**src/rtl/snake_dir_ctrl.sv**
```systemverilog
// Direction input conditioner: debounces four buttons, filters and queues turns, releases one per move tick.
// Latency: raw edge to press event 2+DEB_CYCLES cycles; the push/drop decision lands one cycle later.
// Backpressure: none upstream; a valid press into a full queue is dropped and flagged in sticky ovf.
// Optional reversal guard: define SNAKE_DIR_REVERSAL_GUARD_EN to also reject presses opposite the reference direction.
// Direction codes double as button indices: left=00, down=01, up=10, right=11.
module snake_dir_ctrl #(
  parameter int         DEB_CYCLES = 20000,
  parameter int         Q_DEPTH    = 2,
  parameter logic [1:0] INIT_DIR   = 2'b11
) (
  input  logic                       clk,
  input  logic                       clear_n,
  input  logic [3:0]                 btn,
  input  logic                       move_tick,
  input  logic                       game_clear,
  output logic [1:0]                 dir,
  output logic                       turned,
  output logic [$clog2(Q_DEPTH):0]   q_level,
  output logic                       drop,
  output logic                       ovf
);

  // Debounce counter width; DEB_CYCLES is expected to be at least 2.
  localparam int CW = (DEB_CYCLES > 2) ? $clog2(DEB_CYCLES) : 1;
  // FIFO pointer width; Q_DEPTH is a power of two so pointers wrap naturally.
  localparam int PW = $clog2(Q_DEPTH);
  localparam int LW = PW + 1;
  localparam logic [CW-1:0] CNT_LAST  = CW'(DEB_CYCLES - 1);
  localparam logic [LW-1:0] LVL_FULL  = LW'(Q_DEPTH);

  logic [3:0] sync_a;
  logic [3:0] sync_b;
  logic [3:0] press;

  // Two-flop synchroniser for the raw buttons.
  always_ff @(posedge clk or negedge clear_n) begin
    if (!clear_n) begin
      sync_a <= '0;
      sync_b <= '0;
    end else begin
      sync_a <= btn;
      sync_b <= sync_a;
    end
  end

  // One debouncer per button; press[i] pulses for one cycle when the stable level rises.
  for (genvar i = 0; i < 4; i++) begin : g_deb
    logic [CW-1:0] cnt;
    logic          stab;
    logic          prs;

    // Count consecutive cycles the synchronised level disagrees with the stable level.
    always_ff @(posedge clk or negedge clear_n) begin
      if (!clear_n) begin
        cnt  <= '0;
        stab <= 1'b0;
        prs  <= 1'b0;
      end else begin
        prs <= 1'b0;
        if (sync_b[i] == stab) begin
          cnt <= '0;
        end else if (cnt == CNT_LAST) begin
          cnt  <= '0;
          stab <= sync_b[i];
          prs  <= sync_b[i];
        end else begin
          cnt <= cnt + CW'(1);
        end
      end
    end

    assign press[i] = prs;
  end

  logic [1:0]    fifo_mem [Q_DEPTH];
  logic [PW-1:0] wr_ptr;
  logic [PW-1:0] rd_ptr;

  logic       press_any;
  logic [1:0] cand;
  logic [1:0] ref_dir;
  logic       q_empty;
  logic       q_full;
  logic       same_dir;
  logic       opp_dir;
  logic       reject;
  logic       do_push;
  logic       do_pop;

  // Pick one press (right > left > down > up) and judge it against the newest pending direction.
  always_comb begin
    press_any = |press;
    if (press[3])      cand = 2'b11;
    else if (press[0]) cand = 2'b00;
    else if (press[1]) cand = 2'b01;
    else               cand = 2'b10;

    q_empty = (q_level == '0);
    q_full  = (q_level == LVL_FULL);
    // The tail entry is what the snake will be heading after all queued turns apply.
    ref_dir = q_empty ? dir : fifo_mem[wr_ptr - PW'(1)];

    same_dir = (cand == ref_dir);
`ifdef SNAKE_DIR_REVERSAL_GUARD_EN
    opp_dir  = ((cand ^ ref_dir) == 2'b11);
`else
    opp_dir  = 1'b0;
`endif
    reject  = same_dir | opp_dir;
    do_push = press_any & ~reject & ~q_full & ~game_clear;
    do_pop  = move_tick & ~q_empty & ~game_clear;
  end

  // Queue storage; entries need no reset because the pointers define validity.
  always_ff @(posedge clk) begin
    if (do_push) begin
      fifo_mem[wr_ptr] <= cand;
    end
  end

  // Queue pointers, current direction and status flags; game_clear overrides press and tick.
  always_ff @(posedge clk or negedge clear_n) begin
    if (!clear_n) begin
      wr_ptr  <= '0;
      rd_ptr  <= '0;
      q_level <= '0;
      dir     <= INIT_DIR;
      turned  <= 1'b0;
      drop    <= 1'b0;
      ovf     <= 1'b0;
    end else if (game_clear) begin
      wr_ptr  <= '0;
      rd_ptr  <= '0;
      q_level <= '0;
      dir     <= INIT_DIR;
      turned  <= 1'b0;
      drop    <= 1'b0;
      ovf     <= 1'b0;
    end else begin
      turned <= do_pop;
      drop   <= press_any & (reject | q_full);
      if (press_any && !reject && q_full) begin
        ovf <= 1'b1;
      end
      if (do_push) begin
        wr_ptr <= wr_ptr + PW'(1);
      end
      if (do_pop) begin
        rd_ptr <= rd_ptr + PW'(1);
        dir    <= fifo_mem[rd_ptr];
      end
      case ({do_push, do_pop})
        2'b10:   q_level <= q_level + LW'(1);
        2'b01:   q_level <= q_level - LW'(1);
        default: q_level <= q_level;
      endcase
    end
  end

endmodule

```
**config.mk**
```make
export PLATFORM = ihp-sg13g2
export DESIGN_NAME = snake_dir_ctrl
export DESIGN_NICKNAME = d
export VERILOG_FILES = /design/src/rtl/snake_dir_ctrl.sv
export SDC_FILE = /design/constraint.sdc
export NUM_CORES = 1
export LEC_CHECK = 0
export BUFFER_PORTS_ARGS = -buffer_cell sg13g2_buf_2
export CAP_MARGIN = 20
export CORE_ASPECT_RATIO = 0.8
export CORE_MARGIN = 18
export CORE_UTILIZATION = 55
export DETAILED_ROUTE_END_ITERATION = 8
export PLACE_DENSITY = 0.79
export SYNTH_ARGS = -nofsm -noshare
export SYNTH_HDL_FRONTEND = slang
export SYNTH_SLANG_ARGS = --single-unit
export TNS_END_PERCENT = 30
```
**constraint.sdc**
```tcl
create_clock -name clk -period 3.3 [get_ports clk]
set_input_delay 0.33 -clock clk [delete_from_list [all_inputs] [get_ports clk]]
set_output_delay 0.33 -clock clk [all_outputs]
set_load 0.005 [all_outputs]
```
==> impl_metrics.toml, run 1 <==
[sta]
tns_ns = 0
max_freq_mhz = 746
maxSlewViolCount = 0
period_share = 0.406
rsz0062_at_grt = "false"
hold_viol_final = 0
tightest_slew_ns = 0.309
slew_headroom = 0.877
clock_skew_ns = 0.00407
fanout_violations = 1
min_period_ns = 1.34
setup_viol = 0

[synth]
synth_top_cell_area_share = 0.587
ys_seq_area_frac = 0.587
ys_top_cells_by_area = "dfrbpq_1 59%, nor2_1 7.0%, xor2_1 6.5%, xnor2_1 6.3%, mux2_1 2.4%"
synth_flop_cell = "dfrbpq_1"
synth_area_leader_cell = "dfrbpq_1"
syn_inst = 390
yosys_warnings = 1
synth.distinct_cells = 28
yosysMostFrequentCell = "dfrbpq_1"
ys_seq_elements = 89
postSynthAreaPerCell_sq_um = 19.0
syn_area_sq_mm = 0.00742
synth_common_cells = "89 x dfrbpq_1, 72 x nor2_1, 33 x xor2_1"

[routing]
num_vias = 2662
drtPass1Iterations = 4
ant_nets = 0
drt-total-wl_um = 9330
initialDrtViolationCount = 187
wl_metal3_um = 4170
wl_metal2_um = 4950
wl_metal4_um = 202
drc_errors = 0
via_per_inst = 6.05
wl_per_cell_um = 21.2
top_layer = "Metal5"

[cells_and_area]
n_antenna_cell = 0
multi_input_area_sq_mm = 0.00287
synthToLayoutAreaGrowth_pct = 8.46
fillers = 671
nNetsFinal = 443
regArea_sq_mm = 0.00436
utilization = 0.609
drive_gt1_frac = 0.0750

[grt]
antenna_found_initial = 0
grt_first_pass_wirelength_um = 16100
grt_max_degree = 17
grt_pass1_vias = 2819
overflow = 0
gr-usage-all-layers = 0.0595

[placement]
post-dp-hpwl_um = 6890
portBuffers = 14
gp_congestion = 0.463

[floorplan]
die_area_sq_mm = 0.0232
coreArea_sq_mm = 0.0132
die_h_um = 140
taps = 0
fp.dieW_um = 166
rows = 27
top_level_ports = 15
initial_core_util = 0.561

[clocking]
cts_inserted_buffers = 17
postCtsResizedCells = 0
path_clk_slew_ns = 0.03
cts-root-buf = "buf_4"
cts_htree_levels = 4
cts_hold_repair.buffers = 0
tritoncts = "done"
clock_path_buffers = 2
cts_num_sinks = 89
cts_setup_buffers = 0
clock_latency_ns = 0.34

[power_and_ir_drop]
power_leakage_nw = 363
vdd_drop_max_uv = 1680
p_per_area_mw_per_mm2 = 267

[critical_path]
worstSetupStartpointType = "flop"
arrival_ns = 1.56
cp_max_fo = 5
crit_type = "reg2reg"
required_ns = 3.52
r2r_cells = 5
end_kind = "flop"

[run_status]
status = "finished, violations left"
violations = "max-fanout violations"

[run]
maxCapViolations = 0

[hold_path]
holdCritPathClass = "in2reg"
hold_depth = 1
==> layout by cell type (no fill, tap or decap), drive strengths merged <==
| cell type | netlist | final |
|---|---|---|
| a21o | 1 | 1 |
| buf | 10 | 50 |
| dfrbpq | 89 | 89 |
| xnor2 | 32 | 32 |
| and3 | 6 | 6 |
| nor3 | 14 | 14 |
| inv | 18 | 25 |
| nor4 | 8 | 8 |
| o21ai | 11 | 11 |
| nand2b | 5 | 5 |
| nand2 | 20 | 20 |
| a21oi | 7 | 7 |
| a221oi | 1 | 1 |
| and4 | 8 | 8 |
| nand3b | 1 | 1 |
| xor2 | 33 | 33 |
| or2 | 2 | 2 |
| mux2 | 10 | 10 |
| nor2b | 2 | 2 |
| nor2 | 72 | 72 |
| nand3 | 14 | 14 |
| or3 | 1 | 1 |
| and2 | 9 | 9 |
| nand4 | 15 | 15 |
| tiehi | 1 | 4 |
==> state kept, by name (all words and copies together), names as in the netlist, 2 cells and up <==
| name | count |
|---|---|
| fifo_mem | 4 |
| dir | 2 |
| sync_a | 4 |
| g_deb.prs | 4 |
| sync_b | 4 |
| g_deb.stab | 4 |
| q_level | 2 |
| g_deb.cnt | 60 |
==> where the power goes <==
group	internal (mW)	total, mW	switching [mW]
logic	0.0134	0.0398	0.0264
registers	1.47	1.48	0.00912
clock network	0.372	0.632	0.260
==> final cells by class <==
type                       count  share of cell area
clock buffer                  17              0.0487
clock inverter                 7             0.00473
inverter                      18              0.0122
multi-input combinational    272               0.356
sequential                    89               0.541
tie                            4             0.00361
timing repair buffer          33              0.0329
==> worst max-delay path: stages, from the launching register on <==
cell      delay (ns)
dfrbpq_1        0.23
and4_1          0.22
nand4_1         0.23
nand3b_1        0.29
nand2b_1        0.18
nor2_1          0.07
==> stage by stage <==
step                cells  area, sq um  power [mW]  hold WS (ns)  setup WS (ns)
floorplan             393         7450        1.51         0.184           2.14
global placement      416         7620        1.53         0.185           1.85
detailed placement    416         7620        1.54         0.184           1.80
CTS                   440         8050        2.17        0.0625           1.97
global route          440         8050        2.22        0.0453           1.87
finish                440         8050        2.15        0.0788           1.96
==> final timing paths <==
kind	from	to	slack, ns
max	g_deb[0].cnt[0]	g_deb[0].cnt[10]	1.96
min reg2reg	sync_a[3]	sync_b[3]	0.19
min in group asynchronous	clear_n	g_deb[3].cnt[1]	0.21
max reg2reg	g_deb[0].cnt[0]	g_deb[0].cnt[10]	1.96
max in group asynchronous	clear_n	g_deb[1].cnt[11]	2.17
min	btn[3]	sync_a[3]	0.08
==> kinds of logic after synthesis <==
logic type	synth area share
compound gates	0.0257
other cells	0.000978
xor+xnor	0.127
flops	0.587
buf+inv	0.0252
mux	0.0244
simple gates	0.209
==> metal layers <==
layer | GRT usage | up-vias
Metal2 | 0.152 | 1159
Metal5 | 0 | -
Metal3 | 0.0941 | 34
Metal1 | - | 1466
Metal4 | 0 | 3
Power figures use the tool's default switching activity.
==> run 2: changes to the inputs <==
--- a/config.mk
+++ b/config.mk
@@ -5,13 +5,14 @@
 export SDC_FILE = /design/constraint.sdc
 export NUM_CORES = 1
 export LEC_CHECK = 0
+export ABC_AREA = 1
 export BUFFER_PORTS_ARGS = -buffer_cell sg13g2_buf_2
 export CAP_MARGIN = 20
 export CORE_ASPECT_RATIO = 0.8
 export CORE_MARGIN = 18
-export CORE_UTILIZATION = 55
+export CORE_UTILIZATION = 54
 export DETAILED_ROUTE_END_ITERATION = 8
-export PLACE_DENSITY = 0.79
+export PLACE_DENSITY = 0.81
 export SYNTH_ARGS = -nofsm -noshare
 export SYNTH_HDL_FRONTEND = slang
 export SYNTH_SLANG_ARGS = --single-unit
==> constraint.sdc (replaced) <==
create_clock -name clk -period 1.1 [get_ports clk]
set_input_delay 0.11 -clock clk [delete_from_list [all_inputs] [get_ports clk]]
set_output_delay 0.11 -clock clk [all_outputs]
set_load 0.005 [all_outputs]
==> run 2 against run 1 <==
Effect of this change: the run ends with max-fanout violations, negative setup slack unresolved; sequential share of layout area fell by 6.9 points; routed wire length grew 37%; total power rose to 3.3 times the previous value; synthesized cell count is 13% higher; die area fell by 0.87%; register-to-register slack worse by 2.2 ns; maximum frequency decreased by 0.97%; sequential cell count did not move; global-route usage increased by 1.8 points; sequential power rose to 3.1 times the previous value; critical path type unchanged; critical endpoint is now g_deb[3].cnt[13].
==> impl_metrics.toml, run 2 <==
[routing]
via_per_inst = 5.60
drc_errors = 0
wl_per_cell_um = 20.6
num_vias = 3475
drt-total-wl_um = 12800
initialDrtViolationCount = 308
ant_nets = 0
drtPass1Iterations = 5

[critical_path]
end_kind = "flop"
required_ns = 1.32
arrival_ns = 1.57
worstSetupStartpointType = "flop"
cp_max_fo = 3
crit_type = "reg2reg"

[cells_and_area]
regArea_sq_mm = 0.00437
multi_input_area_sq_mm = 0.00273
final_cell_mix = "103 x buf_1, 86 x dfrbpq_1, 61 x nor2_1"
largest_register = "g_deb.cnt"
largest_reg_flops = 60
fillers = 573
utilization = 0.704
synthToLayoutAreaGrowth_pct = 28.2
n_antenna_cell = 0
drive_gt1_frac = 0.227
nNetsFinal = 616
final_common_cell = "buf_1"

[sta]
slew_headroom = 0.907
setup_viol = 36
clock_skew_ns = 0.00756
max_freq_mhz = 739
setup_ws_ns = -0.253
tightest_slew_ns = 0.233
period_share = 1.23
tns_ns = -4.15
maxSlewViolCount = 0
hold_viol_final = 0
fanout_violations = 1
rsz0062_at_grt = "true"
min_period_ns = 1.35

[synth]
postSynthAreaPerCell_sq_um = 16.4
synth.distinct_cells = 21
synth_top_cell_area_share = 0.605
synth_area_leader_cell = "dfrbpq_1"
syn_area_sq_mm = 0.00721
yosys_warnings = 1
ys_seq_elements = 89
ys_seq_area_frac = 0.605
synth_common_cells = "89 x dfrbpq_1, 72 x nor2_1, 62 x inv_1"
synth_flop_cell = "dfrbpq_1"
syn_inst = 439
yosysMostFrequentCell = "dfrbpq_1"
ys_top_cells_by_area = "dfrbpq_1 60%, nor2_1 7.3%, nor3_1 6.5%, nand2_1 6.0%, inv_1 4.7%"

[placement]
portBuffers = 14
gp_congestion = 0.449
post-dp-hpwl_um = 8320

[grt]
antenna_found_initial = 0
grt_use_metal3 = 0.107
gr-usage-all-layers = 0.0772
grt_pass1_vias = 3524
grt_first_pass_wirelength_um = 20600
overflow = 0
metal2_usage = 0.211
grt_max_degree = 17
grt.busiest_layer = "Metal2"
use_metal4 = 0.00235

[run_status]
violations = "max-fanout violations, negative setup slack"
status = "finished, violations left"

[power_and_ir_drop]
vdd_drop_max_uv = 15100
p_per_area_mw_per_mm2 = 777
power_leakage_nw = 306

[clocking]
cts_htree_levels = 4
tritoncts = "done"
cts_inserted_buffers = 17
cts-root-buf = "buf_4"
cts_num_sinks = 89
clock_latency_ns = 0.34
clock_path_buffers = 2
path_clk_slew_ns = 0.04

[floorplan]
rows = 27
taps = 0
initial_core_util = 0.549
coreArea_sq_mm = 0.0131
fp.dieW_um = 165
die_area_sq_mm = 0.0230
die_h_um = 139
top_level_ports = 15

[hold_path]
holdCritPathClass = "in2async"

[run]
maxCapViolations = 0
[run 2: area by class of cell]
type / instances / area share
Inverter: 62 / 0.0397
Sequential cell: 89 / 0.472
Multi-Input combinational cell: 287 / 0.295
Timing Repair Buffer: 147 / 0.138
Tie cell: 4 / 0.00314
Clock inverter: 7 / 0.00412
Clock buffer: 24 / 0.0479
[run 2: worst max-delay path, stage by stage, from the launching register on]
cell	delay, ns
dfrbpq_1	0.19
nand3_1	0.13
nor2b_2	0.11
nand3_1	0.14
nor2b_2	0.09
nand2_2	0.08
nor2b_2	0.09
nand2_2	0.08
nor3_2	0.11
buf_2	0.11
o21ai_1	0.06
nor2_1	0.05
[run 2: worst paths after layout]
check                                         to  depth (start not counted)  slack [ns]            start
worst max-delay path            g_deb[3].cnt[13]                         11       -0.25  g_deb[3].cnt[1]
worst min-delay path             g_deb[0].cnt[5]                          1        0.04          clear_n
worst max register to register  g_deb[3].cnt[13]                         11       -0.25  g_deb[3].cnt[1]
worst min register to register         sync_b[3]                          0        0.20        sync_a[3]
max in group asynchronous        g_deb[3].cnt[1]                          3        0.75          clear_n
min in group clk                          dir[1]                          4        0.07        move_tick
[run 2: metal layers]
| metal | up-vias | wire length (um) |
|---|---|---|
| Metal2 | 1533 | 7290 |
| Metal5 | - | 0 |
| Metal4 | 0 | 690 |
| Metal3 | 109 | 4780 |
| Metal1 | 1833 | - |
[run 2: logic make-up after synthesis]
logic type | Yosys count | synth area share
simple gates | 256 | 0.304
other cells | 1 | 0.00101
compound gates | 26 | 0.0327
buf+inv | 62 | 0.0468
flops | 89 | 0.605
xor+xnor | 5 | 0.0101
[run 2: power by group]
group / switching (mW) / internal [mW]
combinational: 0.367 / 0.259
sequential: 0.0350 / 4.51
clock: 0.821 / 1.19
[run 2: what timing repair did]
action	4_1_cts	5_1_grt
hold buffers	5	0
endpoints found under the setup margin	33	49
pin swaps	14	15
resized for setup	43	41
setup buffers	28	20
hold endpoints to repair	5	0
[run 2: per-stage QoR]
step / std cells / area, sq um / setup WS, ns / hold WS [ns] / power [mW]
2_1_floorplan: 442 / 7240 / -0.148 / 0.142 / 4.88
3_3_place_gp: 554 / 8130 / -0.0611 / 0.188 / 5.11
3_5_place_dp: 554 / 8130 / -0.206 / 0.190 / 5.14
4_1_cts: 616 / 9030 / -0.210 / 0.0375 / 7.19
5_1_grt: 620 / 9240 / -0.368 / 0.0264 / 7.43
6_report: 620 / 9240 / -0.253 / 0.0377 / 7.18
==> run 3: changes to the inputs <==
--- a/config.mk
+++ b/config.mk
@@ -10,9 +10,9 @@
 export CAP_MARGIN = 20
 export CORE_ASPECT_RATIO = 0.8
 export CORE_MARGIN = 18
-export CORE_UTILIZATION = 54
+export CORE_UTILIZATION = 55
 export DETAILED_ROUTE_END_ITERATION = 8
-export PLACE_DENSITY = 0.81
+export PLACE_DENSITY = 0.8
 export SYNTH_ARGS = -nofsm -noshare
 export SYNTH_HDL_FRONTEND = slang
 export SYNTH_SLANG_ARGS = --single-unit
==> constraint.sdc (replaced) <==
create_clock -name clk -period 1.4 [get_ports clk]
set_input_delay 0.14 -clock clk [delete_from_list [all_inputs] [get_ports clk]]
set_output_delay 0.14 -clock clk [all_outputs]
set_load 0.005 [all_outputs]
==> run 3 against run 2 <==
Effect of this change: the run ends with max-fanout violations unresolved; non-clock buffer count fell by 71; maximum frequency fell by 3.3%; sequential power fell by 21%; combinational power fell by 40%; critical path type unchanged.
==> impl_metrics.toml, run 3 (synthesis gave the netlist of run 2 again) <==
[sta]
tightest_slew_ns = 0.267
max_freq_mhz = 714
setup_viol = 0
hold_viol_final = 0
maxSlewViolCount = 0
min_period_ns = 1.40
tns_ns = 0
setup_ws_ns = 0.000351
fanout_violations = 1
clock_skew_ns = 0.00473
slew_headroom = 0.893
period_share = 1.00
hold_ws_ns = 0.0249
rsz0062_at_grt = "true"

[critical_path]
regToRegStartpoint = "g_deb[1].cnt[0]"
timing.rr.end = "g_deb[1].cnt[14]"
r2r_cells = 12
arrival_ns = 1.62
required_ns = 1.62
crit_type = "reg2reg"
worstSetupStartpointType = "flop"
worst_path_largest_cell_delay_ns = 0.19
cp_max_fo = 4
worstPathCellList = "nand3_1 > nor2b_2 > nand3_1 > nor2b_2 > nand2_2 > nor2b_2 > nand2_2 > nor3_2 > buf_1 > nand3_1 > nand2b_1 > nor2_1"
regToRegSetupSlack_ns = 0.0004
critical_path.slowest_cell = "dfrbpq_2"
end_kind = "flop"

[cells_and_area]
synthToLayoutAreaGrowth_pct = 15.7
final_cell_area_sq_mm = 0.00834
final_cell_mix = "81 x dfrbpq_1, 70 x nor2_1, 67 x inv_1"
nNetsFinal = 545
largest_reg_flops = 60
largest_register = "g_deb.cnt"
drive_gt1_frac = 0.137
n_antenna_cell = 0
utilization = 0.665
regArea_sq_mm = 0.00437
fillers = 589
multi_input_area_sq_mm = 0.00253
final_common_cell = "dfrbpq_1"

[hold_path]
holdCritPathClass = "in2async"

[floorplan]
coreArea_sq_mm = 0.0125
die_area_sq_mm = 0.0227
fp.dieW_um = 164
initial_core_util = 0.574
rows = 26
top_level_ports = 15
die_h_um = 138
taps = 0

[grt]
gr-usage-all-layers = 0.0634
grt_first_pass_wirelength_um = 17000
grt_use_metal3 = 0.0983
metal2_usage = 0.162
grt_max_degree = 17
grt.busiest_layer = "Metal2"
grt_pass1_vias = 3026
antenna_found_initial = 0
use_metal4 = 0
overflow = 0

[routing]
initialDrtViolationCount = 224
wl_per_cell_um = 19.0
drt-total-wl_um = 10300
ant_nets = 0
drc_errors = 0
drtPass1Iterations = 4
num_vias = 3130
via_per_inst = 5.77

[clocking]
cts-root-buf = "buf_4"
cts_inserted_buffers = 17
clock_path_buffers = 2
path_clk_slew_ns = 0.03
cts_num_sinks = 89
tritoncts = "done"
cts_htree_levels = 4
clock_latency_ns = 0.33

[placement]
gp_congestion = 0.460
place_area_sq_mm = 0.00751
post-dp-hpwl_um = 7350
place_ws_ns = -0.0206
portBuffers = 14

[power_and_ir_drop]
power_leakage_nw = 311
vdd_drop_max_uv = 6140
p_per_area_mw_per_mm2 = 654

[run_status]
violations = "max-fanout violations"
status = "finished, violations left"

[run]
maxCapViolations = 0
## run 3: cell count changes in the layout (fill, tap and decap cells not counted), sizes merged
cell / change
buf: -78
## run 3: worst max-delay path, delay by kind of cell (launching register included)
kind                   cells  cell delay [ns]
AND/OR/NAND/NOR           11             0.99
flip-flops                 1             0.19
buffers and inverters      1             0.10
## run 3: cell type report
type                       instances  area share
inverter                          62      0.0409
tie                                4     0.00348
clock buffer                      17      0.0470
clock inverter                     7     0.00457
multi-input combinational        287       0.304
sequential                        89       0.525
timing repair buffer              76      0.0757
## run 3: through the flow
| stage | instances | power, mW |
|---|---|---|
| 2_1_floorplan | 442 | 3.83 |
| 4_1_cts | 517 | 5.48 |
| 3_5_place_dp | 477 | 3.98 |
| 5_1_grt | 542 | 5.64 |
| 6_report | 542 | 5.45 |
| 3_3_place_gp | 477 | 3.95 |
## run 3: how the worst max path moves through the flow
stage	from	end	slack, ns	depth (start not counted)
2_1_floorplan	g_deb[2].cnt[0]	g_deb[2].cnt[14]	0.15	9
3_3_place_gp	g_deb[0].cnt[0]	g_deb[0].cnt[14]	0.1	12
3_5_place_dp	g_deb[1].cnt[0]	g_deb[1].cnt[14]	-0.02	11
4_1_cts	g_deb[1].cnt[0]	g_deb[1].cnt[14]	-0.01	11
5_1_grt	g_deb[1].cnt[0]	g_deb[1].cnt[14]	-0.09	12
6_report	g_deb[1].cnt[0]	g_deb[1].cnt[14]	0.0004	12
## run 3: per-layer routing
metal	wire, um	vias up
Metal5	0	-
Metal4	324	0
Metal3	4230	64
Metal2	5770	1385
Metal1	-	1681
## run 3: power breakdown
| part | switching (mW) | internal, mW |
|---|---|---|
| registers | 0.0433 | 3.55 |
| logic | 0.230 | 0.143 |
| clock network | 0.611 | 0.875 |
| total | 0.884 | 4.57 |
## run 3: timing repair
| item | in CTS | in global routing |
|---|---|---|
| endpoints found under the setup margin | 2 | 23 |
| setup buffers | 11 | 26 |
| pin swaps | 3 | 16 |
| gates cloned | 0 | 0 |
| endpoints found under the hold margin | 5 | 0 |
| hold buffers | 5 | 0 |
| resized for setup | 0 | 19 |
